The PDK used here is ASAP7 with modified .lib files: the timing, capacitance and power values were changed, while the .lef, .gds and wire RC files are unchanged. All results below are for the modified .lib, and differ from what the original PDK gives.

[config.mk]
export PLATFORM = asap7
export DESIGN_NAME = pipeline_fetch_unit
export DESIGN_NICKNAME = d
export VERILOG_FILES = /design/src/rtl/pipeline_fetch_unit.sv
export SDC_FILE = /design/constraint.sdc
export NUM_CORES = 1
export LEC_CHECK = 0
export BC_NLDM_LIB_FILES = /design/modified/asap7sc7p5t_AO_RVT_FF_nldm_211120.lib /design/modified/asap7sc7p5t_INVBUF_RVT_FF_nldm_220122.lib /design/modified/asap7sc7p5t_OA_RVT_FF_nldm_211120.lib /design/modified/asap7sc7p5t_SIMPLE_RVT_FF_nldm_211120.lib /design/modified/asap7sc7p5t_SEQ_RVT_FF_nldm_220123.lib
export BUFFER_PORTS_ARGS = -buffer_cell BUFx2_ASAP7_75t_R
export CAP_MARGIN = 10
export CORE_MARGIN = 1
export CORE_UTILIZATION = 60
export CORNER = BC
export CTS_CLUSTER_DIAMETER = 20
export CTS_CLUSTER_SIZE = 8
export DETAILED_ROUTE_END_ITERATION = 16
export GPL_ROUTABILITY_DRIVEN = 0
export PLACE_DENSITY = 0.85
export SLEW_MARGIN = 20
export SYNTH_ARGS = -nofsm -noshare
export SYNTH_HDL_FRONTEND = slang
export SYNTH_SLANG_ARGS = --single-unit
[constraint.sdc]
# times in ps, capacitances in fF
create_clock -name clk -period 390 [get_ports clk]
set_input_delay 19.5 -clock clk [delete_from_list [all_inputs] [get_ports clk]]
set_output_delay 19.5 -clock clk [all_outputs]
set_load 3 [all_outputs]
[src/rtl/pipeline_fetch_unit.sv]
// Instruction fetch stage: PC-sequential reads of a 1-cycle-latency imem into a 2-entry queue.
// Fetch-to-valid latency 2 cycles; stalls hold the head and stop issue once 2 words are held.
module pipeline_fetch_unit #(
  parameter logic [15:0] NOP_IR   = 16'h0000,
  parameter logic [7:0]  RESET_PC = 8'h00
) (
  input  logic        clk,
  input  logic        rst,
  output logic [7:0]  imem_addr,
  output logic        imem_rd,
  input  logic [15:0] imem_rdata,
  input  logic        accept_in,
  input  logic        redirect_in,
  input  logic [7:0]  redirect_pc,
  output logic [15:0] IR_out,
  output logic [7:0]  PC_out,
  output logic        valid_out
);

  typedef enum logic [1:0] {
    S_RESET  = 2'd0,
    S_RUN    = 2'd1,
    S_REFILL = 2'd2
  } state_t;

  state_t      r_state;
  logic [7:0]  r_fetch_pc;
  logic [15:0] r_q_ir0;
  logic [15:0] r_q_ir1;
  logic [7:0]  r_q_pc0;
  logic [7:0]  r_q_pc1;
  logic [1:0]  r_count;
  logic        r_inflight;
  logic [7:0]  r_inflight_pc;
  logic        r_kill;

  logic        w_valid;
  logic        w_pop;
  logic        w_push;
  logic [2:0]  w_occupancy;
  logic        w_issue;

  // Words held after this edge's pop, plus the read already on its way back.
  assign w_valid     = (r_count != 2'd0);
  assign w_pop       = accept_in & w_valid;
  assign w_push      = r_inflight & ~r_kill & ~redirect_in;
  assign w_occupancy = {1'b0, r_count} - {2'b00, w_pop} + {2'b00, r_inflight};
  assign w_issue     = (r_state != S_RESET) & ~redirect_in & (w_occupancy < 3'd2);

  assign imem_rd   = w_issue;
  assign imem_addr = r_fetch_pc;
  assign valid_out = w_valid;
  assign IR_out    = w_valid ? r_q_ir0 : NOP_IR;
  assign PC_out    = w_valid ? r_q_pc0 : 8'h00;

  always_ff @(posedge clk or posedge rst) begin
    if (rst) begin
      r_state       <= S_RESET;
      r_fetch_pc    <= RESET_PC;
      r_q_ir0       <= NOP_IR;
      r_q_ir1       <= NOP_IR;
      r_q_pc0       <= 8'h00;
      r_q_pc1       <= 8'h00;
      r_count       <= 2'd0;
      r_inflight    <= 1'b0;
      r_inflight_pc <= 8'h00;
      r_kill        <= 1'b0;
    end else if (redirect_in) begin
      // The in-flight word lands in this very cycle and is simply not pushed.
      r_state    <= S_REFILL;
      r_fetch_pc <= redirect_pc;
      r_count    <= 2'd0;
      r_inflight <= 1'b0;
      r_kill     <= r_inflight;
    end else begin
      // Any stale response has been dropped by now, so kill never outlives one cycle.
      r_kill     <= 1'b0;
      r_inflight <= w_issue;
      if (w_issue) begin
        r_inflight_pc <= r_fetch_pc;
        r_fetch_pc    <= r_fetch_pc + 8'd1;
      end

      if (w_pop && w_push) begin
        if (r_count == 2'd2) begin
          r_q_ir0 <= r_q_ir1;
          r_q_pc0 <= r_q_pc1;
          r_q_ir1 <= imem_rdata;
          r_q_pc1 <= r_inflight_pc;
        end else begin
          r_q_ir0 <= imem_rdata;
          r_q_pc0 <= r_inflight_pc;
        end
      end else if (w_pop) begin
        r_q_ir0 <= r_q_ir1;
        r_q_pc0 <= r_q_pc1;
      end else if (w_push) begin
        if (r_count == 2'd0) begin
          r_q_ir0 <= imem_rdata;
          r_q_pc0 <= r_inflight_pc;
        end else begin
          r_q_ir1 <= imem_rdata;
          r_q_pc1 <= r_inflight_pc;
        end
      end

      r_count <= r_count - {1'b0, w_pop} + {1'b0, w_push};

      case (r_state)
        S_RESET:  r_state <= S_RUN;
        S_REFILL: if (w_push) r_state <= S_RUN;
        default:  r_state <= S_RUN;
      endcase
    end
  end

  always @(posedge clk) begin
    if (!rst) begin
      assert (!(w_push && !w_pop && (r_count == 2'd2)))
        else $error("fetch queue overflow: push into full queue");
    end
  end

endmodule
[asap7_excerpts/config.mk]
# Excerpt of asap7/config.mk
# A value set with ?= is a default, which the design's own settings replace.
export DONT_USE_CELLS          = *x1p*_ASAP7* *xp*_ASAP7*
export DONT_USE_CELLS          += SDF* ICG*
export IO_PLACER_H             ?= M4
export IO_PLACER_V             ?= M5
export MIN_ROUTING_LAYER       ?= M2
export MIN_CLK_ROUTING_LAYER   ?= M4
export MAX_ROUTING_LAYER       ?= M7
[asap7_excerpts/tech.lef]
# Excerpt of asap7/lef/asap7_tech_1x_201209.lef
LAYER M1
  TYPE ROUTING ;
  DIRECTION VERTICAL ;
  PITCH 0.036 ;
  WIDTH 0.018 ;
END M1
LAYER M2
  TYPE ROUTING ;
  DIRECTION HORIZONTAL ;
  WIDTH 0.018 ;
  PITCH 0.045 0.036 ;
END M2
LAYER M3
  TYPE ROUTING ;
  DIRECTION VERTICAL ;
  PITCH 0.036 ;
  WIDTH 0.018 ;
END M3
LAYER M4
  TYPE ROUTING ;
  DIRECTION HORIZONTAL ;
  PITCH 0.048 ;
  WIDTH 0.024 ;
END M4
LAYER M5
  TYPE ROUTING ;
  DIRECTION VERTICAL ;
  PITCH 0.048 ;
  WIDTH 0.024 ;
END M5
LAYER M6
  TYPE ROUTING ;
  DIRECTION HORIZONTAL ;
  PITCH 0.064 ;
  WIDTH 0.032 ;
END M6
LAYER M7
  TYPE ROUTING ;
  DIRECTION VERTICAL ;
  PITCH 0.064 ;
  WIDTH 0.032 ;
  TYPE ROUTING ;
  DIRECTION VERTICAL ;
END M7
# Excerpt of asap7/lef/asap7sc7p5t_28_R_1x_220121a.lef
SITE asap7sc7p5t
  CLASS CORE ;
  SIZE 0.054 BY 0.270 ;
END asap7sc7p5t
[asap7_excerpts/setRC.tcl]
# Excerpt of asap7/setRC.tcl
# kohm/um and fF/um, for estimates until the routed wires are extracted.
set_layer_rc -layer M2 -resistance 4.62311E-02 -capacitance 1.84542E-01
set_layer_rc -layer M3 -resistance 3.63251E-02 -capacitance 1.53955E-01
set_layer_rc -layer M4 -resistance 2.03083E-02 -capacitance 1.89434E-01
set_layer_rc -layer M5 -resistance 1.93005E-02 -capacitance 1.71593E-01
set_layer_rc -layer M6 -resistance 1.18619E-02 -capacitance 1.76146E-01
set_layer_rc -layer M7 -resistance 1.25311E-02 -capacitance 1.47030E-01
set_wire_rc -signal -resistance 3.23151E-02 -capacitance 1.73323E-01
set_wire_rc -clock -resistance 5.13971E-02 -capacitance 1.44549E-01
[asap7_excerpts/modified/cells.lib]
/* modified .lib: these are not the original PDK's values */
/* Excerpt of the modified library that the flow read. It holds, for a selection of cell families,
   the type with the most total area after synthesis of run 1. Some cells of the worst setup path
   after layout of run 1 are included. Some of that path's arcs have their delay table, with only
   the index points near the path's slews and loads. Of an arc's conditions, only those that set its
   delay on the path are kept. Further tables are examples, with their first few index points only.
   Units and nominal conditions, the same in each file, are given once. Everything else is left out.
   */
/* /design/modified/asap7sc7p5t_AO_RVT_FF_nldm_211120.lib (modified) */
library (asap7sc7p5t_AO_RVT_FF_nldm_211120) {
  delay_model : table_lookup;
  capacitive_load_unit (1,ff);
  leakage_power_unit : "1pW";
  time_unit : "1ps";
  voltage_unit : "1V";
  input_threshold_pct_fall : 50;
  input_threshold_pct_rise : 50;
  nom_voltage : 0.77;
  output_threshold_pct_fall : 50;
  output_threshold_pct_rise : 50;
  slew_lower_threshold_pct_fall : 10;
  slew_lower_threshold_pct_rise : 10;
  slew_upper_threshold_pct_fall : 90;
  slew_upper_threshold_pct_rise : 90;
  lu_table_template (delay_template_7x7_x1) {
    variable_1 : input_net_transition;
    variable_2 : total_output_net_capacitance;
  }
  cell (AO21x1_ASAP7_75t_R) {
    area : 0.08748;
    leakage_power () {
      value : 155.829;
    }
    pin (Y) {
      direction : output;
      function : "(A1 * A2) + (B)";
      timing () {
        related_pin : "A1";
        timing_sense : positive_unate;
        timing_type : combinational;
        cell_fall (delay_template_7x7_x1) {
          index_1 ("10, 20, 40");
          index_2 ("1.44, 2.88, 5.76");
          values ( \
            "14.1665, 17.159, 22.6327", \
            "16.4529, 19.451, 24.9291", \
            "19.8167, 22.9008, 28.467" \
          );
        }
      }
    }
    pin (A1) {
      direction : input;
      capacitance : 0.78121;
    }
    pin (A2) {
      direction : input;
      capacitance : 0.799058;
    }
    pin (B) {
      direction : input;
      capacitance : 0.799423;
    }
  }
  cell (AOI21x1_ASAP7_75t_R) {
    area : 0.11664;
    pin (Y) {
      direction : output;
      function : "(!A1 * !B) + (!A2 * !B)";
      timing () {
        related_pin : "B";
        timing_sense : negative_unate;
        timing_type : combinational;
        when : "(A1 * !A2)";
        cell_rise (delay_template_7x7_x1) {
          index_1 ("5, 10");
          index_2 ("11.52, 23.04");
          values ( \
            "27.8044, 50.8453", \
            "28.9898, 52.048" \
          );
        }
      }
    }
    pin (A1) {
      direction : input;
      capacitance : 1.56214;
    }
    pin (A2) {
      direction : input;
      capacitance : 1.37311;
    }
    pin (B) {
      direction : input;
      capacitance : 1.56444;
    }
  }
}
/* /design/modified/asap7sc7p5t_INVBUF_RVT_FF_nldm_220122.lib (modified) */
library (asap7sc7p5t_INVBUF_RVT_FF_nldm_211120) {
  lu_table_template (delay_template_7x7_x1) {
    variable_1 : input_net_transition;
    variable_2 : total_output_net_capacitance;
  }
  cell (BUFx2_ASAP7_75t_R) {
    area : 0.0729;
    leakage_power () {
      value : 103.505;
    }
    pin (Y) {
      direction : output;
      function : "A";
      timing () {
        related_pin : "A";
        timing_sense : positive_unate;
        timing_type : combinational;
        cell_fall (delay_template_7x7_x1) {
          index_1 ("20, 40, 80, 160");
          index_2 ("2.88, 5.76");
          values ( \
            "15.8959, 18.8513", \
            "19.7054, 22.7615", \
            "25.013, 28.1532", \
            "32.3766, 35.8018" \
          );
        }
      }
    }
    pin (A) {
      direction : input;
      capacitance : 0.490486;
    }
  }
  cell (INVx1_ASAP7_75t_R) {
    area : 0.04374;
    leakage_power () {
      value : 45.9888;
    }
    pin (Y) {
      direction : output;
      function : "!A";
    }
    pin (A) {
      direction : input;
      capacitance : 0.820459;
    }
  }
  cell (INVx3_ASAP7_75t_R) {
    area : 0.0729;
    pin (Y) {
      direction : output;
      function : "!A";
      timing () {
        related_pin : "A";
        timing_sense : negative_unate;
        timing_type : combinational;
        cell_fall (delay_template_7x7_x1) {
          index_1 ("40, 80, 160");
          index_2 ("11.52, 23.04");
          values ( \
            "20.4129, 30.25", \
            "26.4585, 39.4035", \
            "33.9727, 51.4452" \
          );
        }
      }
    }
    pin (A) {
      direction : input;
      capacitance : 2.35134;
    }
  }
}
/* /design/modified/asap7sc7p5t_OA_RVT_FF_nldm_211120.lib (modified) */
library (asap7sc7p5t_OA_RVT_FF_nldm_211120) {
  lu_table_template (delay_template_7x7_x1) {
    variable_1 : input_net_transition;
    variable_2 : total_output_net_capacitance;
  }
  power_lut_template (power_template_7x7_x1) {
    variable_1 : input_transition_time;
    variable_2 : total_output_net_capacitance;
  }
  cell (OA21x2_ASAP7_75t_R) {
    area : 0.10206;
    leakage_power () {
      value : 137.336;
    }
    pin (Y) {
      direction : output;
      function : "(A1 * B) + (A2 * B)";
      timing () {
        related_pin : "A1";
        timing_sense : positive_unate;
        timing_type : combinational;
        cell_rise (delay_template_7x7_x1) {
          index_1 ("5, 10");
          index_2 ("1.44, 2.88");
          values ( \
            "12.9397, 15.0333", \
            "14.1488, 16.2429" \
          );
        }
      }
      internal_power () {
        related_pin : "B";
        when : "(!A1 * A2)";
        rise_power (power_template_7x7_x1) {
          index_1 ("5, 10, 20");
          index_2 ("1.44, 2.88, 5.76");
          values ( \
            "0.165825, 0.173499, 0.182051", \
            "0.161319, 0.168484, 0.17749", \
            "0.157687, 0.162814, 0.165972" \
          );
        }
      }
    }
    pin (A1) {
      direction : input;
      capacitance : 0.568888;
    }
    pin (A2) {
      direction : input;
      capacitance : 0.596611;
    }
    pin (B) {
      direction : input;
      capacitance : 0.585415;
    }
  }
}
/* /design/modified/asap7sc7p5t_SIMPLE_RVT_FF_nldm_211120.lib (modified) */
library (asap7sc7p5t_SIMPLE_RVT_FF_nldm_250407) {
  lu_table_template (delay_template_7x7) {
    variable_1 : input_net_transition;
    variable_2 : total_output_net_capacitance;
  }
  power_lut_template (power_template_7x7) {
    variable_1 : input_transition_time;
    variable_2 : total_output_net_capacitance;
  }
  cell (AND2x2_ASAP7_75t_R) {
    area : 0.08748;
    cell_leakage_power : 117.892;
    leakage_power () {
      value : 117.892;
    }
    pin (Y) {
      direction : output;
      function : "(A * B)";
    }
    pin (A) {
      direction : input;
      capacitance : 0.588148;
    }
    pin (B) {
      direction : input;
      capacitance : 0.600091;
    }
  }
  cell (AND3x2_ASAP7_75t_R) {
    area : 0.10206;
    pin (Y) {
      direction : output;
      function : "(A * B * C)";
      timing () {
        related_pin : "B";
        timing_sense : positive_unate;
        timing_type : combinational;
        cell_fall (delay_template_7x7) {
          index_1 ("10, 20");
          index_2 ("1.44, 2.88, 5.76");
          values ( \
            "12.253, 14.0742, 17.2496", \
            "14.9127, 16.748, 19.9373" \
          );
        }
      }
    }
    pin (A) {
      direction : input;
      capacitance : 0.680291;
    }
    pin (B) {
      direction : input;
      capacitance : 0.636828;
    }
    pin (C) {
      direction : input;
      capacitance : 0.671339;
    }
  }
  cell (NAND2x1_ASAP7_75t_R) {
    area : 0.08748;
    cell_leakage_power : 138.743;
    leakage_power () {
      value : 138.743;
    }
    pin (Y) {
      direction : output;
      function : "(!A) + (!B)";
      timing () {
        related_pin : "A";
        timing_sense : negative_unate;
        timing_type : combinational;
        cell_rise (delay_template_7x7) {
          index_1 ("5, 10, 20");
          index_2 ("0.72, 1.44, 2.88");
          values ( \
            "6.66925, 8.39119, 11.7384", \
            "8.07882, 9.81105, 13.181", \
            "10.5731, 12.6342, 16.137" \
          );
        }
      }
    }
    pin (A) {
      direction : input;
      capacitance : 0.938713;
    }
    pin (B) {
      direction : input;
      capacitance : 0.940078;
    }
  }
  cell (NOR2x1_ASAP7_75t_R) {
    area : 0.08748;
    cell_leakage_power : 85.7823;
    leakage_power () {
      value : 85.7823;
    }
    pin (Y) {
      direction : output;
      function : "(!A * !B)";
      timing () {
        related_pin : "A";
        timing_sense : negative_unate;
        timing_type : combinational;
        cell_rise (delay_template_7x7) {
          index_1 ("5, 10, 20");
          index_2 ("0.72, 1.44, 2.88");
          values ( \
            "5.83477, 7.45926, 10.6366", \
            "6.88282, 8.55916, 11.7524", \
            "8.23304, 10.2317, 13.7799" \
          );
        }
      }
      internal_power () {
        related_pin : "B";
        rise_power (power_template_7x7) {
          index_1 ("5, 10, 20");
          index_2 ("0.72, 1.44, 2.88");
          values ( \
            "0.710988, 0.727419, 0.740634", \
            "0.69272, 0.706346, 0.724303", \
            "0.689492, 0.696405, 0.707857" \
          );
        }
      }
    }
    pin (A) {
      direction : input;
      capacitance : 0.969602;
    }
    pin (B) {
      direction : input;
      capacitance : 0.982729;
    }
  }
  cell (OR3x1_ASAP7_75t_R) {
    area : 0.08748;
    cell_leakage_power : 120.859;
    leakage_power () {
      value : 120.859;
    }
    pin (Y) {
      direction : output;
      function : "(A) + (B) + (C)";
      timing () {
        related_pin : "A";
        timing_sense : positive_unate;
        timing_type : combinational;
        cell_rise (delay_template_7x7) {
          index_1 ("5, 10, 20");
          index_2 ("0.72, 1.44, 2.88");
          values ( \
            "9.18669, 11.1008, 14.6885", \
            "10.4808, 12.3974, 15.992", \
            "12.2485, 14.1927, 17.8365" \
          );
        }
      }
    }
    pin (A) {
      direction : input;
      capacitance : 0.784434;
    }
    pin (B) {
      direction : input;
      capacitance : 0.735824;
    }
    pin (C) {
      direction : input;
      capacitance : 0.775522;
    }
  }
  cell (TIEHIx1_ASAP7_75t_R) {
    area : 0.04374;
    cell_leakage_power : 0.925385;
    leakage_power () {
      value : 0.925385;
    }
    pin (H) {
      direction : output;
      function : "1";
    }
  }
  cell (XNOR2x2_ASAP7_75t_R) {
    area : 0.16038;
    cell_leakage_power : 163.627;
    leakage_power () {
      value : 163.627;
    }
    pin (Y) {
      direction : output;
      function : "(A * B) + (!A * !B)";
      timing () {
        related_pin : "A";
        timing_sense : non_unate;
        timing_type : combinational;
        cell_rise (delay_template_7x7) {
          index_1 ("5, 10, 20");
          index_2 ("1.44, 2.88, 5.76");
          values ( \
            "11.6118, 12.8815, 15.1612", \
            "12.2588, 13.5316, 15.8089", \
            "13.3912, 14.6624, 16.9456" \
          );
        }
      }
    }
    pin (A) {
      direction : input;
      capacitance : 0.919904;
    }
    pin (B) {
      direction : input;
      capacitance : 0.862189;
    }
  }
}
/* /design/modified/asap7sc7p5t_SEQ_RVT_FF_nldm_220123.lib (modified) */
library (asap7sc7p5t_SEQ_RVT_FF_nldm_220123) {
  lu_table_template (delay_template_7x7) {
    variable_1 : input_net_transition;
    variable_2 : total_output_net_capacitance;
  }
  power_lut_template (passive_power_template_7x1) {
    variable_1 : input_transition_time;
  }
  cell (DFFASRHQNx1_ASAP7_75t_R) {
    area : 0.37908;
    leakage_power () {
      value : 318.421;
    }
    pin (QN) {
      direction : output;
      function : "IQN";
      timing () {
        related_pin : "CLK";
        timing_sense : non_unate;
        timing_type : rising_edge;
        cell_fall (delay_template_7x7) {
          index_1 ("5, 10, 20, 40");
          index_2 ("5.76, 11.52, 23.04");
          values ( \
            "38.909, 49.6287, 68.7643", \
            "39.9682, 50.6875, 69.8066", \
            "41.9037, 52.6211, 71.7365", \
            "44.764, 55.488, 74.6269" \
          );
        }
      }
    }
    pin (CLK) {
      direction : input;
      capacitance : 0.417616;
      internal_power () {
        when : "(!D * !RESETN * !SETN * !QN)";
        rise_power (passive_power_template_7x1) {
          index_1 ("5, 10");
          values ( \
            "0.291015, 0.286804" \
          );
        }
      }
    }
    pin (D) {
      direction : input;
      capacitance : 0.517446;
    }
    pin (RESETN) {
      direction : input;
      capacitance : 0.666414;
    }
    pin (SETN) {
      direction : input;
      capacitance : 0.966502;
    }
    ff (IQN,IQNN) {
      clear : "!SETN";
      clocked_on : "CLK";
      next_state : "!D";
      preset : "!RESETN";
    }
  }
}
The following results are with the modified .lib, not the original.
Word level (Yosys, flattened, before mapping)
Index checks and enable logic that the tools add are counted.

Flip-flop bits (word level): 70. Latch bits: 0. Bits in writable memories: 0. ROM bits: 0. Input bits: 28. Logic and storage cells: 70. Memories: 0.

Add/sub/neg operators: 5. $mul: 0. Div/mod/pow operators: 0. Order comparisons: 1. Eq/ne operators: 6. Shift-type cells: 0. Mux-type cells: 30. Bitwise gates (word level): 7. Reductions and logical operators: 11.

Operators by type and width (count): $mux 16 (11); $mux 8 (13); $add 8x1->8 const B (1); $mux 2 (4); $reduce_bool 2->1 (4); $reduce_bool 3->1 (2); $and 1x1->1 (5); $reduce_and 5->1 (1); $eq 2x2->1 const B (2); $ne 2x1->1 const B (2); $add 3x1->3 (1); $lt 3x2->1 const B (1); $ne 3x3->1 const B (1); $reduce_and 3->1 (1); $sub 2x1->3 (1); $add 2x1->2 (1); $logic_not 2->1 (1); $mux 1 (2); $ne 2x2->1 const B (1); $not 1->1 (2); $reduce_and 2->1 (1); $sub 2x1->2 (1); $logic_and 1x1->1 (1).

Logic depth before layout (Yosys ltp)
Gate-level depths: netlist of run 1.

Depth in word-level cells: 8. Depth in mapped cells: 9. Depth with buffers taken out: 6.

Worst setup path before layout of run 1
Ideal clock, no wire load.

Path type: register -> register. Start point: register r_count[0]. End point: register r_inflight_pc[1]. Arrival time: 141.6 ps. Data required time: 380.0 ps. Slack: 238.4 ps. Stages on the path, launching flop included: 10. Path buffers: 3. Period minus slack after synthesis: 151.6 ps. Cells stage by stage: DFFASRHQNx1 BUFx6f AO21x1 AND3x2 AOI21x1 INVx3 BUFx6f BUFx3 NAND2x1 OA21x2.

Cells in the longest elaborated chain, start to end: 7.

Ends and longest elaborated chain: from (decl) (RTL line 32) `logic [1:0] r_count;`; from (signal assigned) (RTL line 107) `r_count <= r_count - {1'b0, w_pop} + {1'b0, w_push};`; $reduce_bool 2->1 (RTL line 44) `assign w_valid = (r_count != 2'd0);`; $and 1x1->1 (RTL line 45) `assign w_pop = accept_in & w_valid;`; $sub 2x1->3 * (RTL line 47) `assign w_occupancy = {1'b0, r_count} - {2'b00, w_pop} + {2'b00, r_inflight};`; $add 3x1->3 * (RTL line 47); $lt 3x2->1 * (RTL line 48) `assign w_issue = (r_state != S_RESET) & ~redirect_in & (w_occupancy < 3'd2);`; $and 1x1->1 * (RTL line 48); via imem_rd (RTL line 10) `output logic imem_rd,`; $reduce_and 2->1 (no source line) *; to (signal assigned) (RTL line 80) `r_inflight_pc <= r_fetch_pc;`; to (decl) (RTL line 34) `logic [7:0] r_inflight_pc;`.

Mark *: on every way through the listed nets, which the timed path passes. The rest lies on a longest branch. A chain may end at the register's enable or synchronous reset.

Worst setup path in the final report of run 1
Start point: register r_count[0]. End point: output port imem_rd.

Cells in the longest elaborated chain, start to end: 6.

Ends and longest elaborated chain (RTL line): $reduce_bool 2->1 (44); $and 1x1->1 (45); $sub 2x1->3 * (47); $add 3x1->3 * (47); $lt 3x2->1 * (48); $and 1x1->1 * (48); to (decl) (10).

Every way passes the cells marked *; elsewhere a longest branch is shown, timed or not.

Cells and area after synthesis of run 1, for the excerpt's cell types
Cells by type: DFFASRHQNx1 (count 70, area of all instances 26.536 um^2); NOR2x1 (count 40, area of all instances 3.499 um^2); OA21x2 (count 33, area of all instances 3.368 um^2); NAND2x1 (count 35, area of all instances 3.062 um^2); AO21x1 (count 30, area of all instances 2.624 um^2); AND2x2 (count 14, area of all instances 1.225 um^2); INVx1 (count 26, area of all instances 1.137 um^2); OR3x1 (count 11, area of all instances 0.962 um^2); BUFx2 (count 12, area of all instances 0.875 um^2); XNOR2x2 (count 3, area of all instances 0.481 um^2); AOI21x1 (count 3, area of all instances 0.350 um^2); AND3x2 (count 1, area of all instances 0.102 um^2); INVx3 (count 1, area of all instances 0.073 um^2); TIEHIx1 (count 1, area of all instances 0.044 um^2); other types (15) (count 64, area of all instances 7.698 um^2); all cells (count 344, area of all instances 52.036 um^2).

Cell delays on the worst setup path of the routed design of run 1
Loads are pin plus wire capacitance. Wire resistance can move a delay away from a plain table lookup.

Path type: register -> output. Launch clock arrival: 30.9 ps.

Arc by arc: DFFASRHQNx1 (pins CLK to QN, transitions rise to fall, input wire delay 0.0 ps, input transition 15.0 ps, load 6.32 fF, arc delay 41.8 ps, arrival at the output 72.6 ps); AO21x1 (pins A1 to Y, transitions fall to fall, input wire delay 0.5 ps, input transition 30.8 ps, load 2.18 fF, arc delay 19.7 ps, arrival at the output 92.8 ps); AND3x2 (pins B to Y, transitions fall to fall, input wire delay 0.2 ps, input transition 11.8 ps, load 1.73 fF, arc delay 13.0 ps, arrival at the output 106.1 ps); AOI21x1 (pins B to Y, transitions fall to rise, input wire delay 0.1 ps, input transition 6.6 ps, load 16.59 fF, arc delay 36.1 ps, arrival at the output 142.3 ps); INVx3 (pins A to Y, transitions rise to fall, input wire delay 3.5 ps, input transition 84.5 ps, load 18.32 fF, arc delay 33.0 ps, arrival at the output 178.8 ps); BUFx2 (pins A to Y, transitions fall to fall, input wire delay 3.5 ps, input transition 51.5 ps, load 3.15 fF, arc delay 21.4 ps, arrival at the output 203.7 ps).

Arrival time: 204.0 ps. Data required time: 370.5 ps. Slack: 166.5 ps.

The following results are with the modified .lib, not the original.
==> results.md, run 1 <==
- The run finished with clean final reports.
- The sum of negative setup slack is 0 ps.
- For this design, the sink count on the clock tree is 70.
- The number of antenna diodes in the final layout is 0.
- The dominant register cell in the synthesized netlist is DFFASRHQNx1.
- Counting along the longest clock path gives a buffer depth of 2.
- For this design the static power due to leakage is 43.1 nW.
- The worst-case clock skew is 2.53 ps.
- The distinct cell type count after synthesis is 29.
- Across the whole layout, storage elements account for 26.5 µm².
- TritonCTS built the clock tree.
- Each instance of the synthesized netlist takes up on average 0.151 µm².
- The remaining max-slew budget at the tightest pin is 34.8%.
- The post-cts repair resize count is 0.
- The final critical-path required period is 223 ps.
- Walking the worst path, the cells encountered are AO21x1 > AND3x2 > AOI21x1 > INVx3 > BUFx2.
- In this run, synthesis produced a sequential element count of 70.
- In the synthesized netlist the async set-or-reset flop fraction comes to 100%.
- The highest attainable clock frequency is 4470 MHz.
- IR analysis of the VDD net gives a maximum drop of 6.11 mV.
- The slew at the pin closest to its max-slew limit is 209 ps.
- The aggregate routed wire length is 893 µm.
- The area growth from synthesis to layout is 20.0%.
- The number of primary I/O pins is 62.
- The finished layout holds 551 standard cells, fillers aside.
- Measured along the y axis, the die boundary spans 11.3 µm.
- Of the available clock period, the critical path in the final layout requires 57.3%.
- The maximum number of pins on one net before global-route repair is 42.
- The type of the most critical hold path is input port to flip-flop.
- STA classifies the critical path startpoint as a flip-flop.
- The final max-slew violation count is 0.
- The number of levels in the clock H-tree is 3.
- The number of stages on the worst hold path is 2.
- The post-CTS setup-driven buffer insertion count is 0.
- Row generation in the floorplan step produced 34 rows.
- The first global-routing pass estimated 1500 µm of wire.
- Across the run, the number of max-cap violations was 0.
- Fill cells in the final layout number 444.
- For this run, the number of Yosys warnings is 1.
- The post-synthesis instance area is 52.0 µm².
- The initial cell density of the core is 61.4%.
- The multi-input combinational cells in the finished layout cover a total of 22.1 µm².
- For this design, the slowest cell found on the critical path is DFFASRHQNx1.
- The arrival time at the worst endpoint is 204 ps.
- After detailed routing, the number of vias per cell comes to 6.33.
- The count of endpoints failing hold in the final timing report was 0.
- The type of element capturing the critical path is a primary output.
- Counting the buffers created by CTS gives 9.
- After detailed routing, the number of remaining DRC violations is 0.
- The count of routing violations after the opening detailed-route iteration is 115.
- The count of hold-fix buffers inserted at cts is 14.
- The final setup violation count is 0.
- The wire-length estimate of the detail-placed layout is 631 µm.
- The die width is 11.3 µm.
- The path type of the worst setup path is flip-flop to primary output.
- The core region is 84.8 µm².
- The cell count after synthesis is 344.
- The total power divided by cell area is 19200 nW/µm².
- The sequential share of the synthesized area is 51.0%.
- The aggregate global-route resource usage is 9.12%.
- The clock reaches the later pin of the worst-skew pair after 32 ps.
- The largest fanout of any net on the critical path is 23.
- For this run the aggregate overflow at the end of global routing stands at 0.
- Setup slack on the worst reg-to-reg path comes out at 173 ps.
- STA puts the critical path data required time at 371 ps.
- The final core area utilization is 73.6%.
- Summing over every cut layer, the via total after detailed routing is 3490.
- The worst register-to-register path has a depth of 6.
- The count of nets left with antenna violations after detail routing is 0.
- The root buffer cell chosen for the clock tree is BUFx2.
- The quantity of I/O buffers inserted on ports is 61.
- The number of global-route vias before repair came to 3331.
- After detailed routing, the average wire length per cell comes to 1.62 µm.
- Clock-pin slew was measured on the worst setup and hold paths at 15 ps.
- The net count of the finished layout is 510.
- The largest single stage delay on the critical path is 42 ps.
- The first-pass iteration count of the detailed router is 4.
- The die outline area is 128 µm².
- Setup repair after global routing left no endpoint under its margin.
- The share of cells above drive strength 1 is 31.3%.
- In this run, placement finished with an instance count of 522.
==> power breakdown <==
group | total [mW] | switching [mW] | internal, mW | leakage (nW)
Combinational | 0.526 | 0.264 | 0.261 | 28.0
Sequential | 0.502 | 0.109 | 0.393 | 14.0
Clock | 0.173 | 0.0749 | 0.0978 | 1.15
==> synth_stat cells, types with 6 or more instances <==
cell type,count,share of area (%)
BUFx2,12,1.7
DFFASRHQNx1,70,51
INVx1,26,2.2
NOR2x1,40,6.7
AND3x1,10,1.7
OR3x1,11,1.8
AND2x2,14,2.4
AO32x1,6,1.3
BUFx3,6,1.0
OA21x2,33,6.5
NAND2x1,35,5.9
AO21x1,30,5.0
OAI22x1,23,6.4
==> state kept, by name, summed over array words and instances, names as in the netlist <==
register / flops
r_inflight_pc: 8
r_kill: 1
imem_addr: 8
r_q_ir0: 16
r_q_ir1: 16
r_q_pc1: 8
r_state: 2
r_inflight: 1
r_q_pc0: 8
r_count: 2
==> critical path: cells and delay by family, from the launching register on <==
| family | cells | cell delay (ps) |
|---|---|---|
| AO/OA/AOI/OAI | 2 | 56 |
| buffers and inverters | 2 | 54 |
| flip-flops | 1 | 42 |
| AND/OR/NAND/NOR | 1 | 13 |
==> logic make-up after synthesis <==
group	after synthesis	share of synthesized area [%]
AOI/OAI and AO/OA	99	21.0
buffers and inverters	51	6.42
DFF	70	51.0
other	1	0.0841
xor gates and xnor gates	3	0.925
and+or+nand+nor	120	20.6
==> per-layer routing <==
metal | GRT usage (%) | wire length, µm | vias to the layer above
M1 | - | - | 1355
M2 | 21.1 | 325 | 1894
M3 | 17.8 | 431 | 208
M4 | 3.05 | 99 | 33
M5 | 3.26 | 36 | 0
M6 | 0 | 0 | 0
M7 | 0 | 0 | -
==> path summary, 6_finish.rpt <==
kind / start / end
max in group asynchronous: rst / r_q_ir0[12]
setup / recovery: r_count[0] / imem_rd
hold reg to reg: r_q_ir0[5] / r_q_ir0[5]
setup reg to reg: r_count[0] / r_q_pc1[0]
hold / removal: redirect_pc[0] / imem_addr[0]
min in group asynchronous: rst / r_state[1]
==> stage by stage <==
step	cell area [µm²]	hold WS, ps	total power [mW]	setup slack, ps
2_1_floorplan	55.1	22.9	0.942	238
3_3_place_gp	59.6	26.9	1.01	177
5_1_grt	62.4	1.51	1.24	160
3_5_place_dp	59.9	27.1	1.03	178
6_report	62.4	3.92	1.20	167
4_1_cts	62.2	0.0245	1.20	168
==> area by class of cell <==
| type | instances | area share [%] |
|---|---|---|
| tie cells | 70 | 4.90 |
| clock inverters | 1 | 0.0701 |
| clock buffers | 11 | 1.94 |
| well taps | 68 | 3.18 |
| inverters | 28 | 2.08 |
| repair buffers | 81 | 9.90 |
| multi-input cells | 222 | 35.4 |
| flip-flops and latches | 70 | 42.5 |
==> cell usage in the layout (no fill, tap or decap), drive strengths merged, types with 2 or more instances in the layout <==
master	netlist	layout
AND2	16	16
AND3	11	11
AND4	2	2
AO21	31	31
AO32	6	6
AOI21	3	3
BUF	23	92
DFFASRHQN	70	70
INV	28	29
NAND2	35	35
NOR2	40	40
OA21	33	33
OAI22	23	23
OR2	2	2
OR3	11	11
OR4	3	3
TIEHI	1	70
XNOR2	3	3
Power figures use the tool's default switching activity.
==> inputs of run 2 (changes only) <==
Settings changed: CORE_UTILIZATION 60 to 52, PLACE_DENSITY 0.85 to 0.78.
Clock period 390 ps to 194 ps, I/O delays scaled along.
The following results are with the modified .lib, not the original.
==> run 2 against run 1 <==
Power is 110% higher. Clock power is 130% higher. Largest power group unchanged. Final cell count rose by 6.2%. First-iteration DRC count decreased by 47%. Sequential power grew 100%. Register-to-register slack got worse by 160 ps. Setup slack lost 150 ps.
==> results.md, run 2 (synthesis results as in run 1) <==
- The run finished with clean final reports.
- The peak supply drop came to 11.4 mV (+86%).
- The final setup violation count came to 0 (unchanged).
- The die outline area is 144 µm² (+13%).
- The sum of negative setup slack is 0 ps (unchanged).
- STA classifies the critical path endpoint as a flip-flop.
- The root buffer cell is BUFx2.
- The quantity of I/O buffers inserted on ports is 61 (unchanged).
- The diode insertion count for antenna repair is 0 (unchanged).
- The number of clock sinks seen by CTS is 70 (unchanged).
- The count of endpoints failing hold in the final timing report came to 0 (unchanged).
- The die width came to 12.0 µm (+6.1%).
- Compared with the post-synthesis result, the final layout area differs by 24.3%.
- For hold timing, the worst endpoint is imem_addr[1].
- The share of cells above drive strength 1 was 35.1% (+3.8 points).
- The standard cell core area is 96.6 µm² (+14%).
- The worst-case clock skew came to 2.54 ps (+0.0107 ps).
- The number of maximum-capacitance violations is 0 (unchanged).
- The aggregate routed wire length is 933 µm (+4.5%).
- The aggregate global-route resource usage is 8.24% (-0.87 points).
- The reported net switching power is 921 µW (+110%).
- Counting I/O delays and the setup requirement, the final critical path takes 178 ps.
- The area taken by multi-input logic gates was 22.1 µm² (unchanged).
- The first-pass iteration count of the detailed router is 4 (unchanged).
- The launch instance of the worst register-to-register path is r_count[0].
- The worst setup path is of the flip-flop to flip-flop kind.
- The per-cell routed wire length was 1.59 µm (-1.6%).
- The share of the clock period used by the worst path after layout is 91.5%.
- The deepest clock path buffer count is 2 (unchanged).
- The via density per instance came to 6.34 (about the same).
- The aggregate global routing overflow came to 0 (unchanged).
- The storage element area came to 26.5 µm² (unchanged).
- The highest attainable clock frequency is 5630 MHz.
- On the critical path the largest part of the delay comes from simple AND/OR/NAND/NOR gates.
- The worst-skew pair later-pin latency is 33 ps (about the same).
- The slew at the pin closest to its max-slew limit came to 121 ps (-87.4 ps).
- The internal portion of total power is 1.57 mW (+110%).
- The clock slew seen by the registers of the worst setup and hold paths is 17 ps (+2 ps).
- The remaining max-slew budget at the tightest pin is 62.1% (+27 points).
- The most common cell after layout, fill and taps aside is BUFx2.
- The count of filler cells inserted in the layout is 523 (+18%).
- In the layout the commonest cells are 108 x BUFx2, 70 x DFFASRHQNx1, 70 x TIEHIx1.
- The worst register-to-register path ends at r_q_ir1[8].
- The number of levels in the clock H-tree is 3 (unchanged).
- The HPWL reported at the end of detailed placement is 637 µm (+0.90%).
- The largest stage delay on the critical path is 42 ps (about the same).
- The design area is 64.7 µm² (+3.6%).
- The critical path buffer and inverter count is 1 (-1).
- The clock network fraction of design power was 16.1% (+1.7 points).
- The worst hold path startpoint is redirect_pc[1].
- The slack of the worst reg-to-reg path is 16 ps (-157 ps).
- The largest registers in the layout are r_q_ir0: 16 flops, r_q_ir1: 16 flops.
- The sequential group share of total power came to 40.5% (-1.3 points).
- The signal on the critical path passes through AND2x4 > AO21x1 > OR3x1 > BUFx3 > NAND2x1 > OA21x2.
- The overall die height is 12.0 µm (+6.1%).
- The largest fanout of any net on the critical path is 22 (-4.3%).
- The leakage power was 44.8 nW (+4.0%).
- The initial cell density of the core came to 53.9% (-7.5 points).
- The path depth of the worst reg2reg path came to 6 (unchanged).
- The wire length on M2 came to 342 µm (+5.2%).
- The final routed DRC violation total is 0 (unchanged).
- The total power divided by cell area was 38500 nW/µm² (+100%).
- The first-pass GRT wire length is 1610 µm (+7.2%).
- The total cell area at the placement stage came to 60.4 µm² (+0.78%).
- The amount of wire on M3 after detailed routing is 474 µm (+10%).
- The via count is 3708 (+6.2%).
- In this run the worst hold path is classified as input port to flip-flop.
- The site row count is 36 (+5.9%).
- The maximum number of pins on one net before global-route repair is 71 (+69%).
- The M4 wirelength from detailed routing is 80 µm (-19%).
- The cell with the largest stage delay on the worst path is DFFASRHQNx1.
- The required time of the critical path is 216 ps (-154 ps).
- The number of global-route vias before repair is 3601 (+8.1%).
- The total CTS buffers is 9 (unchanged).
- The share of total power in combinational logic is 43.4% (-0.4 points).
- The arrival time at the worst endpoint is 200 ps (-4 ps).
- The startpoint type of the worst setup path is a flip-flop.
- The count of nets left with antenna violations after detail routing was 0 (unchanged).
- The clock tree from TritonCTS is done.
- The count of routing violations after the opening detailed-route iteration is 61 (-47%).
- Setup repair after global routing left no endpoint under its margin.
- The final max-slew violation count was 0 (unchanged).
- The number of stages on the worst hold path is 3 (+1).
- The final core area utilization is 67.0% (-6.7 points).
- The switching part of the total is 37.0% (-0.34 points).
- The number of primary I/O pins is 62 (unchanged).
- The net count of the finished layout is 536 (+5.1%).
run 2: worst max-delay path by stage:
stage,from,end,cells after the start
after global routing,r_count[0],r_q_pc0[5],6
final,r_count[0],r_q_ir1[8],6
after detailed placement,r_count[0],r_q_pc0[0],6
after global placement,r_count[0],r_q_pc0[2],6
after CTS,r_count[0],r_q_ir0[9],6
after floorplan,r_count[0],r_inflight_pc[4],9
run 2: through the flow:
stage / hold WS [ps] / std cells / worst slack, ps / power (mW)
floorplan: 13.1 / 413 / 42.4 / 1.89
global placement: 23.5 / 532 / 24.1 / 2.06
detailed placement: 23.6 / 532 / 20.8 / 2.08
CTS: 0.223 / 584 / 19.3 / 2.49
global route: 1.66 / 585 / 11.9 / 2.58
finish: 3.85 / 585 / 16.5 / 2.49
run 2: metal layers:
layer / part of all wire (%) / global-route usage [%] / vias up
M4: 8.6 / 2.36 / 44
M5: 3.6 / 3.03 / 0
M2: 37 / 18.0 / 2031
M7: 0 / 0 / -
M1: - / - / 1411
M3: 51 / 17.1 / 222
M6: 0 / 0 / 0
run 2: area by class of cell:
class                      instances  area share (%)
timing repair buffer             107            12.4
clock inverter                     3           0.225
inverter                          28            2.01
clock buffer                      13            2.21
multi-input combinational        222            34.2
sequential                        70            41.0
tap                               72            3.25
tie                               70            4.73
run 2: repair_timing:
item,in CTS,in global routing
hold buffers,36,1
endpoints found under the hold margin,35,1
gates resized for setup,0,0
setup buffers,0,0
setup endpoints to repair,0,0
run 2: power by group through the flow:
| stage | sequential, mW | combinational, mW | clock, mW |
|---|---|---|---|
| floorplan | 0.986 | 0.908 | 0 |
| global placement | 1.02 | 1.05 | 0 |
| detailed placement | 1.02 | 1.06 | 0 |
| CTS | 1.01 | 1.08 | 0.404 |
| global route | 1.02 | 1.13 | 0.420 |
| finish | 1.01 | 1.08 | 0.401 |
run 2: worst register-to-register path, stage by stage, from the launching register on:
cell	delay [ps]
DFFASRHQNx1	42
AND2x4	24
AO21x1	16
OR3x1	30
BUFx3	25
NAND2x1	17
OA21x2	14
==> inputs of run 3 (changes only) <==
Settings changed: PLACE_DENSITY 0.78 to 0.74.
The following results are with the modified .lib, not the original.
==> run 3 against run 2 <==
Hold slack lost 1.0 ps. Cell area is essentially flat. Clock power down 13%. Highest routed layer unchanged. Critical path type is now flip-flop to primary output. Utilization hardly changed. Flip-flop and latch count is the same.
==> results.md, run 3 (synthesis results as in run 1) <==
- The run finished with clean final reports.
- The final setup violation count is 0 (unchanged).
- The worst setup path is captured at a primary output.
- Setup repair after global routing left no endpoint under its margin.
- Walking the worst path, the cells encountered are BUFx3 > AO21x1 > AND3x2 > AOI21x1 > INVx3 > BUFx2.
- The number of primary I/O pins came to 62 (unchanged).
- The overall die height came to 12.0 µm (unchanged).
- The arrival time at the worst endpoint is 164 ps (-36 ps).
- The startpoint type of the worst setup path is a flip-flop.
- The type of the most critical hold path is input port to flip-flop.
- The standard cell core area is 96.6 µm² (unchanged).
- The highest attainable clock frequency is 5750 MHz (+2.1%).
- The post-cts repair resize count is 0 (unchanged).
- The post-CTS setup-driven buffer insertion count is 0 (unchanged).
- The wire length on M2 is 350 µm (+2.3%).
- The per-cell routed wire length was 1.59 µm (-0.54%).
- The share of total power in combinational logic was 44.6% (+1.2 points).
- The largest stage delay on the critical path was 31 ps (-10 ps).
- The internal portion of total power is 1.53 mW (-2.5%).
- Leaving out fill and tap cells, the most frequent cells in the layout are 110 x BUFx2, 70 x DFFASRHQNx1, 70 x TIEHIx1.
- The aggregate global-route resource usage came to 8.09% (-0.16 points).
- The number of levels in the clock H-tree came to 3 (unchanged).
- The via count came to 3657 (-1.4%).
- The filler-free cell count of the finished design is 585 (unchanged).
- The aggregate global routing overflow was 0 (unchanged).
- The slew at the pin closest to its max-slew limit is 66.5 ps (-54.6 ps).
- The peak supply drop is 10.9 mV (-4.1%).
- The clock slew seen by the registers of the worst setup and hold paths is 15 ps (-2 ps).
- The die outline area is 144 µm² (unchanged).
- The remaining max-slew budget at the tightest pin is 79.2% (+17 points).
- The count of filler cells inserted in the layout came to 519 (-0.76%).
- The sum of negative setup slack was 0 ps (unchanged).
- The first-pass GRT wire length is 1560 µm (-3.5%).
- The cell family contributing the most delay on the critical path is buffers and inverters.
- The deepest clock path buffer count is 2 (unchanged).
- The die width is 12.0 µm (unchanged).
- The leakage power came to 44.8 nW (about the same).
- The worst-case clock skew is 3.63 ps (+1.09 ps).
- The amount of wire on M3 after detailed routing is 470 µm (-0.84%).
- The final max-slew violation count is 0 (unchanged).
- The share of cells above drive strength 1 is 35.3% (+0.19 points).
- The reported net switching power is 911 µW (-1.1%).
- The M4 wirelength from detailed routing is 72 µm (-10%).
- The maximum number of pins on one net before global-route repair is 49 (-31%).
- The first-pass iteration count of the detailed router is 3 (-1).
- TritonCTS built the clock tree.
- The via density per instance came to 6.25 (-1.4%).
- The initial cell density of the core is 53.9% (unchanged).
- The required time of the critical path is 184 ps (-32 ps).
- The count of routing violations after the opening detailed-route iteration is 91 (+49%).
- The sequential group share of total power is 41.1% (+0.6 points).
- The net count of the finished layout was 540 (+0.75%).
- The count of endpoints failing hold in the final timing report is 0 (unchanged).
- The final critical-path required period is 174 ps (-3.71 ps).
- The number of maximum-capacitance violations was 0 (unchanged).
- The number of global-route vias before repair is 3519 (-2.3%).
- The site row count is 36 (unchanged).
- The HPWL reported at the end of detailed placement is 661 µm (+3.7%).
- The worst-skew pair later-pin latency is 33 ps (about the same).
- The share of the clock period used by the worst path after layout is 89.6% (-1.9 points).
- In this run the clock root is driven by a BUFx2.
- The largest fanout of any net on the critical path came to 23 (+4.5%).
- The count of nets left with antenna violations after detail routing was 0 (unchanged).
- The total CTS buffers was 9 (unchanged).
- The largest registers in the layout are r_q_ir0: 16 flops, r_q_ir1: 16 flops.
- The clock network fraction of design power is 14.4% (-1.7 points).
- The critical path buffer and inverter count is 3 (+2).
- The total power divided by cell area is 37700 nW/µm² (-1.9%).
- The largest individual stage delay along the critical path comes from the cell DFFASRHQNx1.
- The final core area utilization was 67.0% (about the same).
- The number of clock sinks seen by CTS was 70 (unchanged).
- The final routed DRC violation total is 0 (unchanged).
- The number of cells in the design after placement came to 533 (+0.19%).
- The quantity of I/O buffers inserted on ports is 61 (unchanged).
- The most common cell after layout, fill and taps aside is BUFx2.
- The worst setup path is of the flip-flop to primary output kind.
- The synthesis-to-layout area growth was 24.3% (about the same).
- The aggregate routed wire length was 928 µm (-0.54%).
- The diode insertion count for antenna repair was 0 (unchanged).
- The total power after layout is 2.44 mW (-2.0%).
- The switching part of the total was 37.3% (+0.33 points).
[run 3: cell count changes in the layout (fill, tap and decap cells not counted)]
cell,before,now
BUFx12,3,1
BUFx16f,0,1
INVx1,28,27
BUFx3,8,9
INVx2,1,0
BUFx2,108,110
[run 3: tightest hold or removal path, stage by stage]
cell	delay, ps
BUFx2	8
BUFx2	9
OA211x2	17
[run 3: path summary, 6_finish.rpt]
path	from	endpoint	slack [ps]	cells past startpoint
min	redirect_pc[0]	imem_addr[0]	3	3
max	r_count[0]	imem_rd	20	6
max reg2reg	r_count[1]	r_q_ir0[10]	27	6
min in group asynchronous	rst	r_q_ir1[1]	5	4
min reg2reg	r_q_ir0[14]	r_q_ir0[14]	27	1
max in group asynchronous	rst	imem_addr[1]	167	4
[run 3: what timing repair did]
item | 4_1_cts | 5_1_grt
hold buffers | 40 | 0
endpoints found under the hold margin | 38 | 0
setup endpoints to repair | 0 | 0
[run 3: per-layer routing]
layer / vias up / track usage [%] / share of wire (%)
M1: 1415 / - / -
M2: 2001 / 17.3 / 38
M4: 37 / 2.36 / 7.8
M7: - / 0 / 0
M6: 0 / 0 / 0
M3: 204 / 16.9 / 51
M5: 0 / 3.17 / 3.8
[run 3: final cells by class]
| cell class | instances | area [µm²] | share of cell area [%] |
|---|---|---|---|
| Clock buffer | 11 | 1.21 | 1.87 |
| Multi-Input combinational cell | 222 | 22.1 | 34.2 |
| Clock inverter | 1 | 0.0437 | 0.0676 |
| Inverter | 28 | 1.30 | 2.01 |
| Tap cell | 72 | 2.10 | 3.25 |
| Sequential cell | 70 | 26.5 | 41.0 |
| Tie cell | 70 | 3.06 | 4.74 |
| Timing Repair Buffer | 111 | 8.30 | 12.8 |
[run 3: per-stage QoR]
stage	setup WS, ps	instance area (µm²)	hold slack [ps]
after floorplan	42.4	55.1	13.1
after global placement	35.3	60.5	23.5
after detailed placement	32.5	60.5	23.7
after CTS	21.9	64.7	2.17
after global routing	14.9	64.7	0.954
final	20.2	64.7	2.81
[run 3: power by group through the flow]
stage          clock network, mW  logic, mW  registers, mW
2_1_floorplan                  0      0.908          0.986
4_1_cts                    0.351       1.09           1.00
3_5_place_dp                   0       1.07           1.02
3_3_place_gp                   0       1.05           1.01
6_report                   0.350       1.09           1.00
5_1_grt                    0.369       1.14           1.02
